==> src/rtl/garage_occupancy_ctrl.sv <==
// garage_occupancy_ctrl
//
// Multi-lane garage occupancy tracker. Serves LANES entry lanes and LANES
// exit lanes in parallel. Each lane has a two-state gate FSM with a
// down-counting open timer. Entry and exit requests are arbitrated against
// the occupancy at the start of the cycle, lowest lane index first.
// Every output is registered.
//
// Parameters:
//   CAPACITY     number of spaces (1..1023)
//   LANES        entry lanes, and separately exit lanes (1..8)
//   GATE_CYCLES  cycles a gate stays open after a grant (>=1)
//   ALMOST_FULL  occupancy threshold for almost_full (<= CAPACITY)
//
// Ports:
//   clk, reset              clock; asynchronous active-high reset
//   ent_req, ext_req        per-lane level-sampled requests
//   ent_grant, ent_reject   one-cycle pulses per entry lane
//   ext_grant, ext_err      one-cycle pulses per exit lane
//   ent_gate, ext_gate      gate open per lane
//   count                   current occupancy
//   full, almost_full, empty occupancy flags, consistent with count
//
// Optional feature (macro GARAGE_STATS_EN):
//   peak          maximum occupancy since reset
//   reject_total  saturating count of ent_reject pulses
//
// Gate FSM states (one instance per lane and direction):
//   state | meaning
//   IDLE  | gate closed; a request on this lane is eligible
//   OPEN  | gate open; timer counts down, lane eligible again when timer==1
module garage_occupancy_ctrl #(
  parameter int CAPACITY    = 50,
  parameter int LANES       = 2,
  parameter int GATE_CYCLES = 4,
  parameter int ALMOST_FULL = 45,
  localparam int CW         = $clog2(CAPACITY + 1)
) (
  input  logic             clk,
  input  logic             reset,
  input  logic [LANES-1:0] ent_req,
  input  logic [LANES-1:0] ext_req,
  output logic [LANES-1:0] ent_grant,
  output logic [LANES-1:0] ent_reject,
  output logic [LANES-1:0] ext_grant,
  output logic [LANES-1:0] ext_err,
  output logic [LANES-1:0] ent_gate,
  output logic [LANES-1:0] ext_gate,
  output logic [CW-1:0]    count,
  output logic             full,
  output logic             almost_full,
  output logic             empty
`ifdef GARAGE_STATS_EN
  ,
  output logic [CW-1:0]    peak,
  output logic [15:0]      reject_total
`endif
);

  localparam int AW = CW + 4;
  localparam int TW = $clog2(GATE_CYCLES + 1);

  typedef enum logic {
    IDLE = 1'b0,
    OPEN = 1'b1
  } gate_state_t;

  gate_state_t      ent_state [LANES];
  gate_state_t      ext_state [LANES];
  logic [TW-1:0]    ent_timer [LANES];
  logic [TW-1:0]    ext_timer [LANES];

  logic [LANES-1:0] ent_free;
  logic [LANES-1:0] ext_free;
  logic [LANES-1:0] ent_acc;
  logic [LANES-1:0] ent_rej;
  logic [LANES-1:0] ext_acc;
  logic [LANES-1:0] ext_rej;
  logic [AW-1:0]    ent_room;
  logic [AW-1:0]    ext_room;
  logic [AW-1:0]    n_ent;
  logic [AW-1:0]    n_ext;
  logic [CW-1:0]    next_count;

  // A gate in its last open cycle (timer==1) closes at the coming edge, so
  // its lane may be granted again at that same edge. This gives one vehicle
  // per GATE_CYCLES cycles on a lane that holds its request.
  always_comb begin
    ent_free = '0;
    ext_free = '0;
    for (int i = 0; i < LANES; i++) begin
      ent_free[i] = (ent_state[i] == IDLE) || (ent_timer[i] == TW'(1));
      ext_free[i] = (ext_state[i] == IDLE) || (ext_timer[i] == TW'(1));
    end
  end

  // Both budgets come from count at the start of the cycle, so a space
  // freed by an exit is not offered to an entry in the same cycle.
  always_comb begin
    ext_room = AW'(count);
    ent_room = AW'(CAPACITY) - AW'(count);
    n_ent    = '0;
    n_ext    = '0;
    ent_acc  = '0;
    ent_rej  = '0;
    ext_acc  = '0;
    ext_rej  = '0;
    for (int i = 0; i < LANES; i++) begin
      if (ext_req[i] && ext_free[i]) begin
        if (n_ext < ext_room) begin
          ext_acc[i] = 1'b1;
          n_ext      = n_ext + AW'(1);
        end else begin
          ext_rej[i] = 1'b1;
        end
      end
      if (ent_req[i] && ent_free[i]) begin
        if (n_ent < ent_room) begin
          ent_acc[i] = 1'b1;
          n_ent      = n_ent + AW'(1);
        end else begin
          ent_rej[i] = 1'b1;
        end
      end
    end
    next_count = CW'(AW'(count) + n_ent - n_ext);
  end

  always_ff @(posedge clk or posedge reset) begin
    if (reset) begin
      count       <= '0;
      full        <= 1'b0;
      almost_full <= (ALMOST_FULL == 0);
      empty       <= 1'b1;
      ent_grant   <= '0;
      ent_reject  <= '0;
      ext_grant   <= '0;
      ext_err     <= '0;
      for (int i = 0; i < LANES; i++) begin
        ent_state[i] <= IDLE;
        ext_state[i] <= IDLE;
        ent_timer[i] <= '0;
        ext_timer[i] <= '0;
      end
    end else begin
      count       <= next_count;
      full        <= (next_count == CW'(CAPACITY));
      almost_full <= (next_count >= CW'(ALMOST_FULL));
      empty       <= (next_count == '0);
      ent_grant   <= ent_acc;
      ent_reject  <= ent_rej;
      ext_grant   <= ext_acc;
      ext_err     <= ext_rej;
      for (int i = 0; i < LANES; i++) begin
        if (ent_acc[i]) begin
          ent_state[i] <= OPEN;
          ent_timer[i] <= TW'(GATE_CYCLES);
        end else if (ent_state[i] == OPEN) begin
          if (ent_timer[i] == TW'(1)) ent_state[i] <= IDLE;
          ent_timer[i] <= ent_timer[i] - TW'(1);
        end
        if (ext_acc[i]) begin
          ext_state[i] <= OPEN;
          ext_timer[i] <= TW'(GATE_CYCLES);
        end else if (ext_state[i] == OPEN) begin
          if (ext_timer[i] == TW'(1)) ext_state[i] <= IDLE;
          ext_timer[i] <= ext_timer[i] - TW'(1);
        end
      end
    end
  end

  // The FSM state register is the gate output itself.
  always_comb begin
    ent_gate = '0;
    ext_gate = '0;
    for (int i = 0; i < LANES; i++) begin
      ent_gate[i] = (ent_state[i] == OPEN);
      ext_gate[i] = (ext_state[i] == OPEN);
    end
  end

`ifdef GARAGE_STATS_EN
  logic [16:0] rej_sum;

  // Counted from the same-cycle reject decisions, so reject_total moves
  // together with the ent_reject pulses it counts.
  always_comb begin
    rej_sum = {1'b0, reject_total};
    for (int i = 0; i < LANES; i++) begin
      rej_sum = rej_sum + 17'(ent_rej[i]);
    end
  end

  always_ff @(posedge clk or posedge reset) begin
    if (reset) begin
      peak         <= '0;
      reject_total <= '0;
    end else begin
      if (next_count > peak) peak <= next_count;
      reject_total <= rej_sum[16] ? 16'hFFFF : rej_sum[15:0];
    end
  end
`endif

endmodule
==> config.mk <==
export PLATFORM = ihp-sg13g2
export DESIGN_NAME = garage_occupancy_ctrl
export DESIGN_NICKNAME = d
export VERILOG_FILES = /design/src/rtl/garage_occupancy_ctrl.sv
export SDC_FILE = /design/constraint.sdc
export NUM_CORES = 1
export LEC_CHECK = 0
export BUFFER_PORTS_ARGS = -buffer_cell sg13g2_buf_2
export CAP_MARGIN = 20
export CELL_PAD_IN_SITES_DETAIL_PLACEMENT = 1
export CELL_PAD_IN_SITES_GLOBAL_PLACEMENT = 2
export CORE_UTILIZATION = 34
export DETAILED_ROUTE_END_ITERATION = 12
export PLACE_DENSITY = 0.82
export SLEW_MARGIN = 20
export SYNTH_ARGS = -nofsm -noshare
export SYNTH_HDL_FRONTEND = slang
export SYNTH_SLANG_ARGS = --single-unit
==> constraint.sdc <==
create_clock -name clk -period 1.91 [get_ports clk]
set_clock_uncertainty 0.1 [all_clocks]
set_input_delay 0.191 -clock clk [delete_from_list [all_inputs] [get_ports clk]]
set_output_delay 0.191 -clock clk [all_outputs]
set_load 0.1 [all_outputs]
After elaboration in Yosys (flattened, before gate mapping) --
Cells that the tools add are included.
Cells by class: reduce and logical (&&, ||, !) cells 13, add/subtract/negate cells 9, magnitude comparators 5, muxes and demuxes 44, eq/ne operators 5, bitwise operators 4
Operators with widths (number):
- $mux 1 | 32
- $mux 3 | 8
- $mux 6 | 4
- $eq 3x1->1 const B | 4
- $sub 3x1->3 const B | 4
- $lt 1x10->1 const A | 1
- $lt 10x10->1 | 1
- $lt 10x6->1 | 1
- $reduce_bool 2->1 | 4
- $sub 6x6->7 const A | 1
- $add 6x6->6 | 1
- $eq 6x6->1 const B | 1
- $ge 6x6->1 const B | 1
- $logic_not 6->1 | 1
- $lt 1x6->1 const A | 1
- $sub 6x6->6 | 1
- $add 1x1->2 const B | 2
- $logic_and 1x1->1 | 4
- $logic_or 1x1->1 | 4
- $not 1->1 | 4
Storage, ports and cells: logic and storage cells 96, register bits after elaboration 33

Logic depth before layout (Yosys ltp) --
Gate-level depths: netlist of the first run.
depth after elaboration 10, depth in mapped cells 12, depth with buffers taken out 10

Least setup slack after synthesis of the first run --
No wires, ideal clock.
path type register to register, start point register count[3], end point register full, required time 1.674 ns, cell stages (with the launch flop) 11, path slack -0.323 ns, data arrival time 1.997 ns, cell sequence dfrbpq_1 buf_8 nand4_1 nand2b_1 a221oi_1 o21ai_1 a221oi_1 a21oi_2 a21oi_2 a22oi_1 nor4_2
Between the ends: cells in the longest elaborated chain, start to end 10, elaborated cells on any way between the ends 18
RTL lines:
- from (decl) | RTL line 49 | output logic [CW-1:0] count,
- from (signal assigned) | RTL line 146 | count <= next_count;
- $sub 6x6->7 | RTL line 101 | ent_room = AW'(CAPACITY) - AW'(count);
- $lt 1x10->1 | RTL line 118 | if (n_ent < ent_room) begin
- $mux 1 | RTL line 118
- $mux 1 | RTL line 117 | if (ent_req[i] && ent_free[i]) begin
- $lt 10x10->1 / $add 1x1->2 (equally long branches) | RTL line 118, 120
- $mux 6 | RTL line 118
- $mux 6 | RTL line 117
- $add 6x6->6 | RTL line 126 | next_count = CW'(AW'(count) + n_ent - n_ext);
- $sub 6x6->6 * | RTL line 126
- $eq 6x6->1 * | RTL line 147 | full <= (next_count == CW'(CAPACITY));
- to (signal assigned) | RTL line 147
- to (decl) | RTL line 50 | output logic full,
Every way passes the cells marked *; elsewhere a longest branch is shown, timed or not. A chain may end at the register's enable or synchronous reset.

Worst setup path in the final report of the first run --
start point register count[1], end point register empty
Between the ends: cells in the longest elaborated chain, start to end 10, elaborated cells on any way between the ends 18
RTL lines:
- $sub 6x6->7 | RTL line 101
- $lt 1x10->1 | RTL line 118
- $mux 1 | RTL line 118
- $mux 1 | RTL line 117
- $lt 10x10->1 / $add 1x1->2 (equally long branches) | RTL line 118, 120
- $mux 6 | RTL line 118
- $mux 6 | RTL line 117
- $add 6x6->6 | RTL line 126
- $sub 6x6->6 * | RTL line 126
- $logic_not 6->1 * | RTL line 149 | empty <= (next_count == '0);
- to (signal assigned) | RTL line 149
- to (decl) | RTL line 52 | output logic empty
Marks and branches as above.

==> impl_metrics.csv, run 1 <==
group,metric,value,unit
finish,fin_nets,320,
placement,dp_cells,282,
global_routing,grt_usage,0.0539,
detailed_routing,wl,7.32,mm
die,io_pins,27,
cts,root_buffer,"buf_4",
finish,seqCellArea,0.00163,mm^2
die,die_y,136,um
run_status,run_status,"finished clean",
die,core_area,0.00991,mm^2
setup_path,slowest_stage,"a221oi_1",
placement,gp_congestion,0.463,
setup_path,cpPeakStageDelay,0.22,ns
pwr,max-vdd-ir-drop,0.00963,V
global_routing,grt_pass1_vias,1860,
cts,insertion_delay,0.22,ns
finish,layout-drive-gt1-share,0.226,
sta,layout_worst_path_cycle_share,0.996,
finish,antennaDiodeCount,0,
setup_path,path_cells,"buf_8 > or3_1 > nor4_2 > nand2b_2 > buf_2 > nor3_2 > o21ai_1 > nand2_2 > xnor2_1 > a221oi_1 > nand3b_1",
synth,synth_area_leaders,"dfrbpq_1 (46%), xnor2_1 (8.8%), nor2_1 (5.0%)",
setup_path,end_kind,"register",
setup_path,crit_type,"register to register",
detailed_routing,vias,1797,
synth,synth_nets,228,
finish,fin_cells,319,
cts,hold_buffers,0,
die,num_tap_cells,0,
sta,setup_viol,0,
cts,cts_buffer_depth,2,
detailed_routing,postRouteAntennaNets,0,
detailed_routing,wire_per_inst,23.0,um
sta,rsz0062_at_grt,"true",
setup_path,r2r_slack,0.008,ns
sta,worst_pin_slew,0.227,ns
synth,synth_area,0.00348,mm^2
cts,cts_made_buffers,9,
synth,ys_ff_latch,33,
detailed_routing,drt_first_iter_violations,91,
sta,drv_slew,0,
synth,synthCells,222,
setup_path,crit_arrival,1.90,ns
cts,cts_tree,"built",
finish,final.fill_count,720,
synth,seq_area_frac_synth,0.465,
setup_path,critPathTopFamily,"simple AND/OR/NAND/NOR gates",
detailed_routing,dr.pass1.iters,4,
global_routing,grt_start_max_net_pins,9,
finish,syn2layout_area_growth,25.6,%
synth,avgSynthCellArea,15.7,um^2
setup_path,reg2reg_from,"count[1]",
setup_path,crit_start,"count[1]",
die,start_util,0.351,
synth,netlist.area_leader.share,0.465,
synth,synth.distinct_cells,32,
global_routing,grt_pass1_wl,11.0,mm
sta,fin_crit,1.90,ns
sta,drv_fanout,0,
synth,yosys.area.top_type,"dfrbpq_1",
setup_path,cp.required,1.91,ns
sta,whs,0.0503,ns
die,die_w,136,um
detailed_routing,viasPerCell,5.63,
finish,fin_util,0.441,
sta,finalHoldViolations,0,
global_routing,antenna_found_initial,0,
pwr,p_leak,336,nW
pwr,powerDensity,879,mW/mm^2
finish,multi_input_area,0.00172,mm^2
detailed_routing,drc,0,
setup_path,worst-path-buf-inv,2,
synth,ys_warn_count,1,
die,rows,26,
placement,io_buffers,26,
cts,path_clk_slew,0.04,ns
placement,hpwl,5.46,mm
min_path,hp-start,"ent_req[1]",
min_path,hold_path.class,"input pin to register",
sta,fmax,526,MHz
global_routing,grt_overflow,0,
cts,h-tree-depth,3,
setup_path,worstPathMaxFanout,7,
job,cap_violations,0,
die,dieArea,0.0185,mm^2
setup_path,cp-start-kind,"register",
cts,clkSinkCount,33,
sta,slew_headroom,0.909,
## cells by family after synthesis
family / Yosys count / share of synthesized area
simple gates: 104 / 0.264
buf+inv: 24 / 0.0568
compound gates: 38 / 0.119
xor+xnor: 23 / 0.0959
flops: 33 / 0.465
## placed cells by master (no fill, tap or decap), drive strengths merged, types with 10 or more instances in the layout
cell    count
buf        99
dfrbpq     33
nor2       25
inv        22
xnor2      21
nand2      21
o21ai      11
a21oi      11
nor3       10
nor2b      10
## where the power goes
part           internal, W  total [W]  switching (W)
logic             0.000715    0.00198        0.00127
clock network     0.000183   0.000358       0.000175
registers          0.00134    0.00150       0.000156
## worst min-delay path, cell delays in order
cell	delay [ns]
buf_2	0.07
nand2_2	0.04
nor2b_1	0.03
## through the flow
step	total power [W]	TNS (ns)	worst slack [ns]	cell area [um^2]
after floorplan	0.00292	-0.564	-0.134	3510
after global placement	0.00333	-0.00842	-0.00842	3970
after detailed placement	0.00336	-0.0361	-0.0295	3970
after CTS	0.00373	0	0.0122	4150
after global routing	0.00409	-0.371	-0.111	4370
final	0.00384	0	0.00837	4370
## layout make-up
cell class,instances,area share
clock buffers,9,0.0299
inverters,15,0.0195
flip-flops and latches,33,0.372
repair buffers,90,0.177
multi-input cells,165,0.393
clock inverters,7,0.00872
## worst paths after layout
check                           endpoint  cells after the start
min in group asynchronous   ext_grant[1]                      2
setup / recovery                   empty                     11
setup reg to reg                   empty                     11
hold / removal             ent_reject[1]                      3
max in group asynchronous       count[5]                      4
hold reg to reg              ent_gate[0]                      2
## what timing repair did
action,in CTS,in global routing
gates resized for setup,2,16
cloned,0,0
setup endpoints to repair,2,7
pin swaps,0,28
setup buffers,0,21
## cells in the mapped netlist, drive strengths merged
master  number
or2          3
nand2       21
nor2b       10
nor3        10
xor2         2
and4         1
inv         15
nand4        5
a22oi        6
a221oi       6
a21oi       11
nand2b       9
a21o         4
buf          9
and3         2
and2         8
xnor2       21
nand3b       1
nor2        25
nor4         2
nand3        6
o21ai       11
dfrbpq      33
or3          1
## metal layers
metal   vias up  wire, um  GRT usage
Metal1      968         -          -
Metal2      805      4130      0.137
Metal3       24      3020     0.0843
Metal4        0       172          0
Metal5        -         0          0
## registers in the layout, indices dropped and copies added (netlist names), 2 cells and up
signal / flops
count: 6
ent_reject: 2
ext_gate: 2
ent_grant: 2
ent_gate: 2
ext_grant: 2
ent_timer: 6
ext_timer: 6
ext_err: 2
Note: power is estimated with default switching activity, not from simulation.
==> inputs of run 2 (changes only) <==
--- a/config.mk
+++ b/config.mk
@@ -9,7 +9,8 @@
 export CAP_MARGIN = 20
 export CELL_PAD_IN_SITES_DETAIL_PLACEMENT = 1
 export CELL_PAD_IN_SITES_GLOBAL_PLACEMENT = 2
-export CORE_UTILIZATION = 34
+export CORE_UTILIZATION = 35
+export CTS_BUF_LIST = sg13g2_buf_4 sg13g2_buf_8
 export DETAILED_ROUTE_END_ITERATION = 12
 export PLACE_DENSITY = 0.82
 export SLEW_MARGIN = 20
==> run 2 against run 1 <==
The flow now finishes with violations (negative setup slack). Final area shrank 1.6%. Worst hold slack gained 0.018 ns. Global-route usage grew 0.32 points. First-iteration DRC count grew 44%. Die area shrank 2.1%. Combinational power shrank 3%. Flip-flop and latch count is the same. Via count shrank 1.3%. Wire length shrank 0.12%.
==> impl_metrics.csv, run 2 (same netlist as run 1, synthesis figures left out) <==
group,metric,value,unit
run_status,run_status,"complete, but fails checks",
run_status,violations,"negative setup slack",
cts,insertion_delay,0.23,ns
placement,gp_congestion,0.454,
global_routing,grt_busiest_layer,"Metal2",
global_routing,grt_pass1_vias,1793,
sta,fin_crit,1.93,ns
die,io_pins,27,
detailed_routing,wire_per_inst,23.5,um
global_routing,grt_overflow,0,
detailed_routing,drc,0,
pwr,p_leak,331,nW
global_routing,metal2_usage,0.153,
setup_path,cp.required,1.92,ns
global_routing,antenna_found_initial,0,
cts,cts_buffer_depth,2,
detailed_routing,wl,7.31,mm
die,start_util,0.356,
pwr,sequentialPowerShare,0.398,
sta,fmax,518,MHz
sta,rsz0062_at_grt,"true",
setup_path,crit_arrival,1.94,ns
cts,clkSinkCount,33,
finish,fin_nets,312,
setup_path,end_kind,"register",
pwr,power_switching,0.00159,W
pwr,max-vdd-ir-drop,0.00659,V
die,die_y,135,um
finish,top_regs,"count: 6 flops, ent_timer: 6 flops, ext_timer: 6 flops",
detailed_routing,viasPerCell,5.70,
sta,fin_ws,-0.0190,ns
detailed_routing,drt_first_iter_violations,131,
die,rows,26,
die,dieArea,0.0181,mm^2
global_routing,grtUsagemetal4,0,
finish,antennaDiodeCount,0,
die,die_w,135,um
die,num_tap_cells,0,
placement,pre_cts_ws,-0.111,ns
sta,slew_headroom,0.904,
sta,setup_viol,1,
cts,root_buffer,"buf_4",
job,cap_violations,0,
sta,setup_tns,-0.0190,ns
pwr,powerDensity,885,mW/mm^2
global_routing,grt_start_max_net_pins,9,
finish,mostFrequentLayoutCells,"buf_1 (44), buf_2 (33), dfrbpq_1 (28)",
pwr,p_int,0.00222,W
cts,path_clk_slew,0.05,ns
pwr,finalPower,0.00381,W
sta,drv_fanout,0,
min_path,hold_path.class,"input pin to register",
sta,layout_worst_path_cycle_share,1.01,
setup_path,crit_type,"register to register",
detailed_routing,postRouteAntennaNets,0,
pwr,pwr-share-clk,0.096,
detailed_routing,dr.pass1.iters,4,
finish,syn2layout_area_growth,23.6,%
global_routing,use_metal3,0.0836,
sta,finalHoldViolations,0,
placement,io_buffers,26,
detailed_routing,vias,1774,
global_routing,grt_pass1_wl,11.4,mm
pwr,switching_share,0.416,
cts,cts_made_buffers,9,
global_routing,grt_usage,0.0571,
sta,worst_pin_slew,0.241,ns
cts,cts_tree,"built",
pwr,power_frac_comb,0.506,
finish,final_common_cell,"buf_1",
setup_path,worstPathMaxFanout,8,
setup_path,cp-start-kind,"register",
die,core_area,0.00977,mm^2
finish,fin_util,0.441,
cts,hold_buffers,0,
cts,h-tree-depth,3,
sta,drv_slew,0,
finish,layout-drive-gt1-share,0.212,
placement,hpwl,5.44,mm
[run 2: metrics by stage]
| step | hold WS, ns | area (um^2) | instances |
|---|---|---|---|
| global route | 0.0551 | 4300 | 311 |
| CTS | 0.0619 | 4100 | 291 |
| detailed placement | 0.225 | 3890 | 272 |
| finish | 0.0682 | 4300 | 311 |
| floorplan | 0.196 | 3510 | 222 |
| global placement | 0.219 | 3890 | 272 |
[run 2: power groups by stage]
stage / logic (W) / clock network (W) / registers, W
6_report: 0.00193 / 0.000367 / 0.00152
5_1_grt: 0.00209 / 0.000419 / 0.00154
4_1_cts: 0.00182 / 0.000380 / 0.00152
3_5_place_dp: 0.00180 / 0 / 0.00153
3_3_place_gp: 0.00177 / 0 / 0.00153
2_1_floorplan: 0.000968 / 0 / 0.00196
[run 2: metal layers]
layer	share of wire	wire, um	vias to the layer above
Metal1	-	-	948
Metal2	0.58	4220	796
Metal3	0.40	2910	30
Metal4	0.025	181	0
Metal5	0	0	-
[run 2: worst paths after layout]
kind | start | end | slack (ns) | cells past startpoint
setup / recovery | count[1] | almost_full | -0.02 | 12
hold / removal | ent_req[1] | ent_reject[1] | 0.07 | 3
setup reg to reg | count[1] | almost_full | -0.02 | 12
hold reg to reg | ent_timer[1] | ent_timer[1] | 0.23 | 2
max in group asynchronous | reset | full | 1.05 | 4
min in group asynchronous | reset | ent_gate[1] | 0.17 | 2
[run 2: what timing repair did]
item / CTS / global route
resized for setup: 2 / 11
pin swaps: 1 / 13
setup buffers: 3 / 20
setup endpoints to repair: 5 / 8
[run 2: cell type report]
cell class              count  area [um^2]
clock buffers               9          131
clock inverters             7         38.1
multi-input cells         165         1690
fillers                   719         5460
repair buffers             82          728
flip-flops and latches     33         1630
inverters                  15         85.3
[run 2: worst max-delay path, cell delays in order, from the launching register on]
cell	delay (ns)
dfrbpq_2	0.22
buf_8	0.10
nor3_2	0.11
nand2_1	0.12
o21ai_1	0.16
buf_2	0.14
buf_2	0.10
nor2_1	0.05
a221oi_1	0.14
o21ai_1	0.07
a221oi_1	0.25
nand3_1	0.14
a21oi_1	0.09
==> inputs of run 3 (changes only) <==
--- a/config.mk
+++ b/config.mk
@@ -9,10 +9,12 @@
 export CAP_MARGIN = 20
 export CELL_PAD_IN_SITES_DETAIL_PLACEMENT = 1
 export CELL_PAD_IN_SITES_GLOBAL_PLACEMENT = 2
+export CORE_MARGIN = 20
 export CORE_UTILIZATION = 35
 export CTS_BUF_LIST = sg13g2_buf_4 sg13g2_buf_8
 export DETAILED_ROUTE_END_ITERATION = 12
 export PLACE_DENSITY = 0.82
+export REMOVE_ABC_BUFFERS = 1
 export SLEW_MARGIN = 20
 export SYNTH_ARGS = -nofsm -noshare
 export SYNTH_HDL_FRONTEND = slang
==> run 3 against run 2 <==
The flow now finishes without violations. Worst hold slack got worse by 0.017 ns. First-iteration DRC count decreased by 50%. Count of clock-buffer cells in the layout unchanged. Setup slack improved by 0.099 ns. Critical path depth decreased by 1. Die area increased by 7.6%. Combinational power about the same. Power decreased by 0.70%. Register-to-register slack improved by 0.099 ns. Critical path type unchanged. Largest cell class unchanged.
==> impl_metrics.csv, run 3 (same netlist as run 1, synthesis figures left out) <==
group,metric,value,unit
finish,syn2layout_area_growth,22.2,%
sta,fmax,546,MHz
cts,h-tree-depth,3,
detailed_routing,postRouteAntennaNets,0,
setup_path,crit_arrival,1.85,ns
die,die_y,140,um
die,die_w,140,um
global_routing,grt_pass1_wl,11.6,mm
global_routing,grt_usage,0.0536,
detailed_routing,wl_metal3,3.24,mm
placement,hpwl,5.69,mm
finish,final.fill_count,672,
job,cap_violations,0,
placement,gp_congestion,0.475,
finish,layout-drive-gt1-share,0.215,
sta,rsz0062_at_grt,"true",
setup_path,crit_start,"count[1]",
pwr,powerDensity,890,mW/mm^2
pwr,sequentialPowerShare,0.395,
pwr,p_leak,314,nW
finish,final_common_cell,"buf_1",
detailed_routing,dr.pass1.iters,4,
die,start_util,0.371,
sta,layout_worst_path_cycle_share,0.958,
detailed_routing,drc,0,
global_routing,grt_overflow,0,
sta,finalHoldViolations,0,
setup_path,end_kind,"register",
finish,mostFrequentLayoutCells,"buf_1 (40), buf_2 (35), dfrbpq_1 (29)",
sta,drv_slew,0,
sta,slew_headroom,0.890,
setup_path,crit_type,"register to register",
pwr,power_frac_comb,0.507,
min_path,hold_path.class,"input pin to register",
pwr,pwr-share-clk,0.098,
detailed_routing,vias,1767,
detailed_routing,viasPerCell,5.76,
sta,setup_tns,0,ns
finish,antennaDiodeCount,0,
setup_path,cp-start-kind,"register",
min_path,hp-start,"ent_req[1]",
run_status,run_status,"finished clean",
detailed_routing,metal4_length,52,um
cts,insertion_delay,0.23,ns
setup_path,worstPathMaxFanout,8,
global_routing,grt_pass1_vias,1901,
placement,post_dp_cell_area,0.00393,mm^2
sta,setup_viol,0,
global_routing,grt_start_max_net_pins,9,
finish,fin_area,0.00425,mm^2
cts,root_buffer,"buf_4",
die,core_area,0.00939,mm^2
pwr,switching_share,0.417,
pwr,power_switching,0.00158,W
die,rows,25,
detailed_routing,wl_metal2,4.06,mm
sta,worst_pin_slew,0.275,ns
sta,drv_fanout,0,
sta,fin_crit,1.83,ns
finish,fin_nets,308,
global_routing,antenna_found_initial,0,
cts,cts_buffer_depth,2,
detailed_routing,wire_per_inst,23.9,um
setup_path,reg2reg_from,"count[1]",
cts,path_clk_slew,0.05,ns
cts,cts_made_buffers,9,
setup_path,cp.required,1.93,ns
pwr,max-vdd-ir-drop,0.00518,V
cts,hold_buffers,0,
placement,io_buffers,26,
die,io_pins,27,
cts,cts_tree,"built",
die,dieArea,0.0195,mm^2
cts,clkSinkCount,33,
die,num_tap_cells,0,
finish,top_regs,"count: 6 flops, ent_timer: 6 flops, ext_timer: 6 flops",
detailed_routing,drt_first_iter_violations,65,
pwr,p_int,0.00220,W
pwr,finalPower,0.00378,W
detailed_routing,wl,7.35,mm
-- run 3: stage by stage --
stage               hold WS, ns  setup slack, ns  instances  utilization
global placement          0.217          0.00194        280        0.418
floorplan                 0.197           -0.403        213            -
finish                   0.0513           0.0799        307        0.453
CTS                      0.0371         0.000237        299        0.440
global route             0.0440          -0.0736        307        0.453
detailed placement        0.229          -0.0108        280        0.418
-- run 3: timing repair --
| action | 4_1_cts | 5_1_grt |
|---|---|---|
| setup buffers | 3 | 8 |
| resized for setup | 3 | 16 |
| cloned | 0 | 0 |
| pin swaps | 0 | 19 |
| endpoints found under the setup margin | 4 | 7 |
-- run 3: power groups by stage --
stage / registers (W) / logic (W) / clock network [W]
finish: 0.00150 / 0.00192 / 0.000369
detailed placement: 0.00150 / 0.00186 / 0
global route: 0.00152 / 0.00208 / 0.000413
global placement: 0.00149 / 0.00182 / 0
CTS: 0.00149 / 0.00188 / 0.000383
floorplan: 0.00200 / 0.000819 / 0
-- run 3: layer usage --
metal / global-route usage / share of wire / up-vias
Metal1: - / - / 935
Metal3: 0.0870 / 0.44 / 16
Metal4: 0 / 0.0071 / 0
Metal5: 0 / 0 / -
Metal2: 0.133 / 0.55 / 816
-- run 3: area by class of cell --
class	instances	area [um^2]	area share
repair buffers	78	670	0.157
flip-flops and latches	33	1620	0.382
clock inverters	7	38.1	0.00896
multi-input cells	165	1710	0.402
inverters	15	81.6	0.0192
clock buffers	9	131	0.0307
-- run 3: worst paths after layout --
check	end	slack (ns)	cells past startpoint
setup reg to reg	empty	0.08	11
max in group asynchronous	count[4]	1.03	4
hold reg to reg	ent_gate[0]	0.24	2
hold / removal	ent_reject[1]	0.05	3
min in group asynchronous	ent_timer[0]	0.16	2
setup / recovery	empty	0.08	11
-- run 3: worst max-delay path: stages (launching register included) --
cell	delay [ns]
dfrbpq_2	0.21
buf_8	0.09
nand4_1	0.08
nand2b_1	0.10
a221oi_1	0.17
buf_2	0.15
o21ai_1	0.09
a221oi_1	0.17
buf_2	0.14
a21oi_2	0.11
a221oi_1	0.19
nand3b_1	0.12
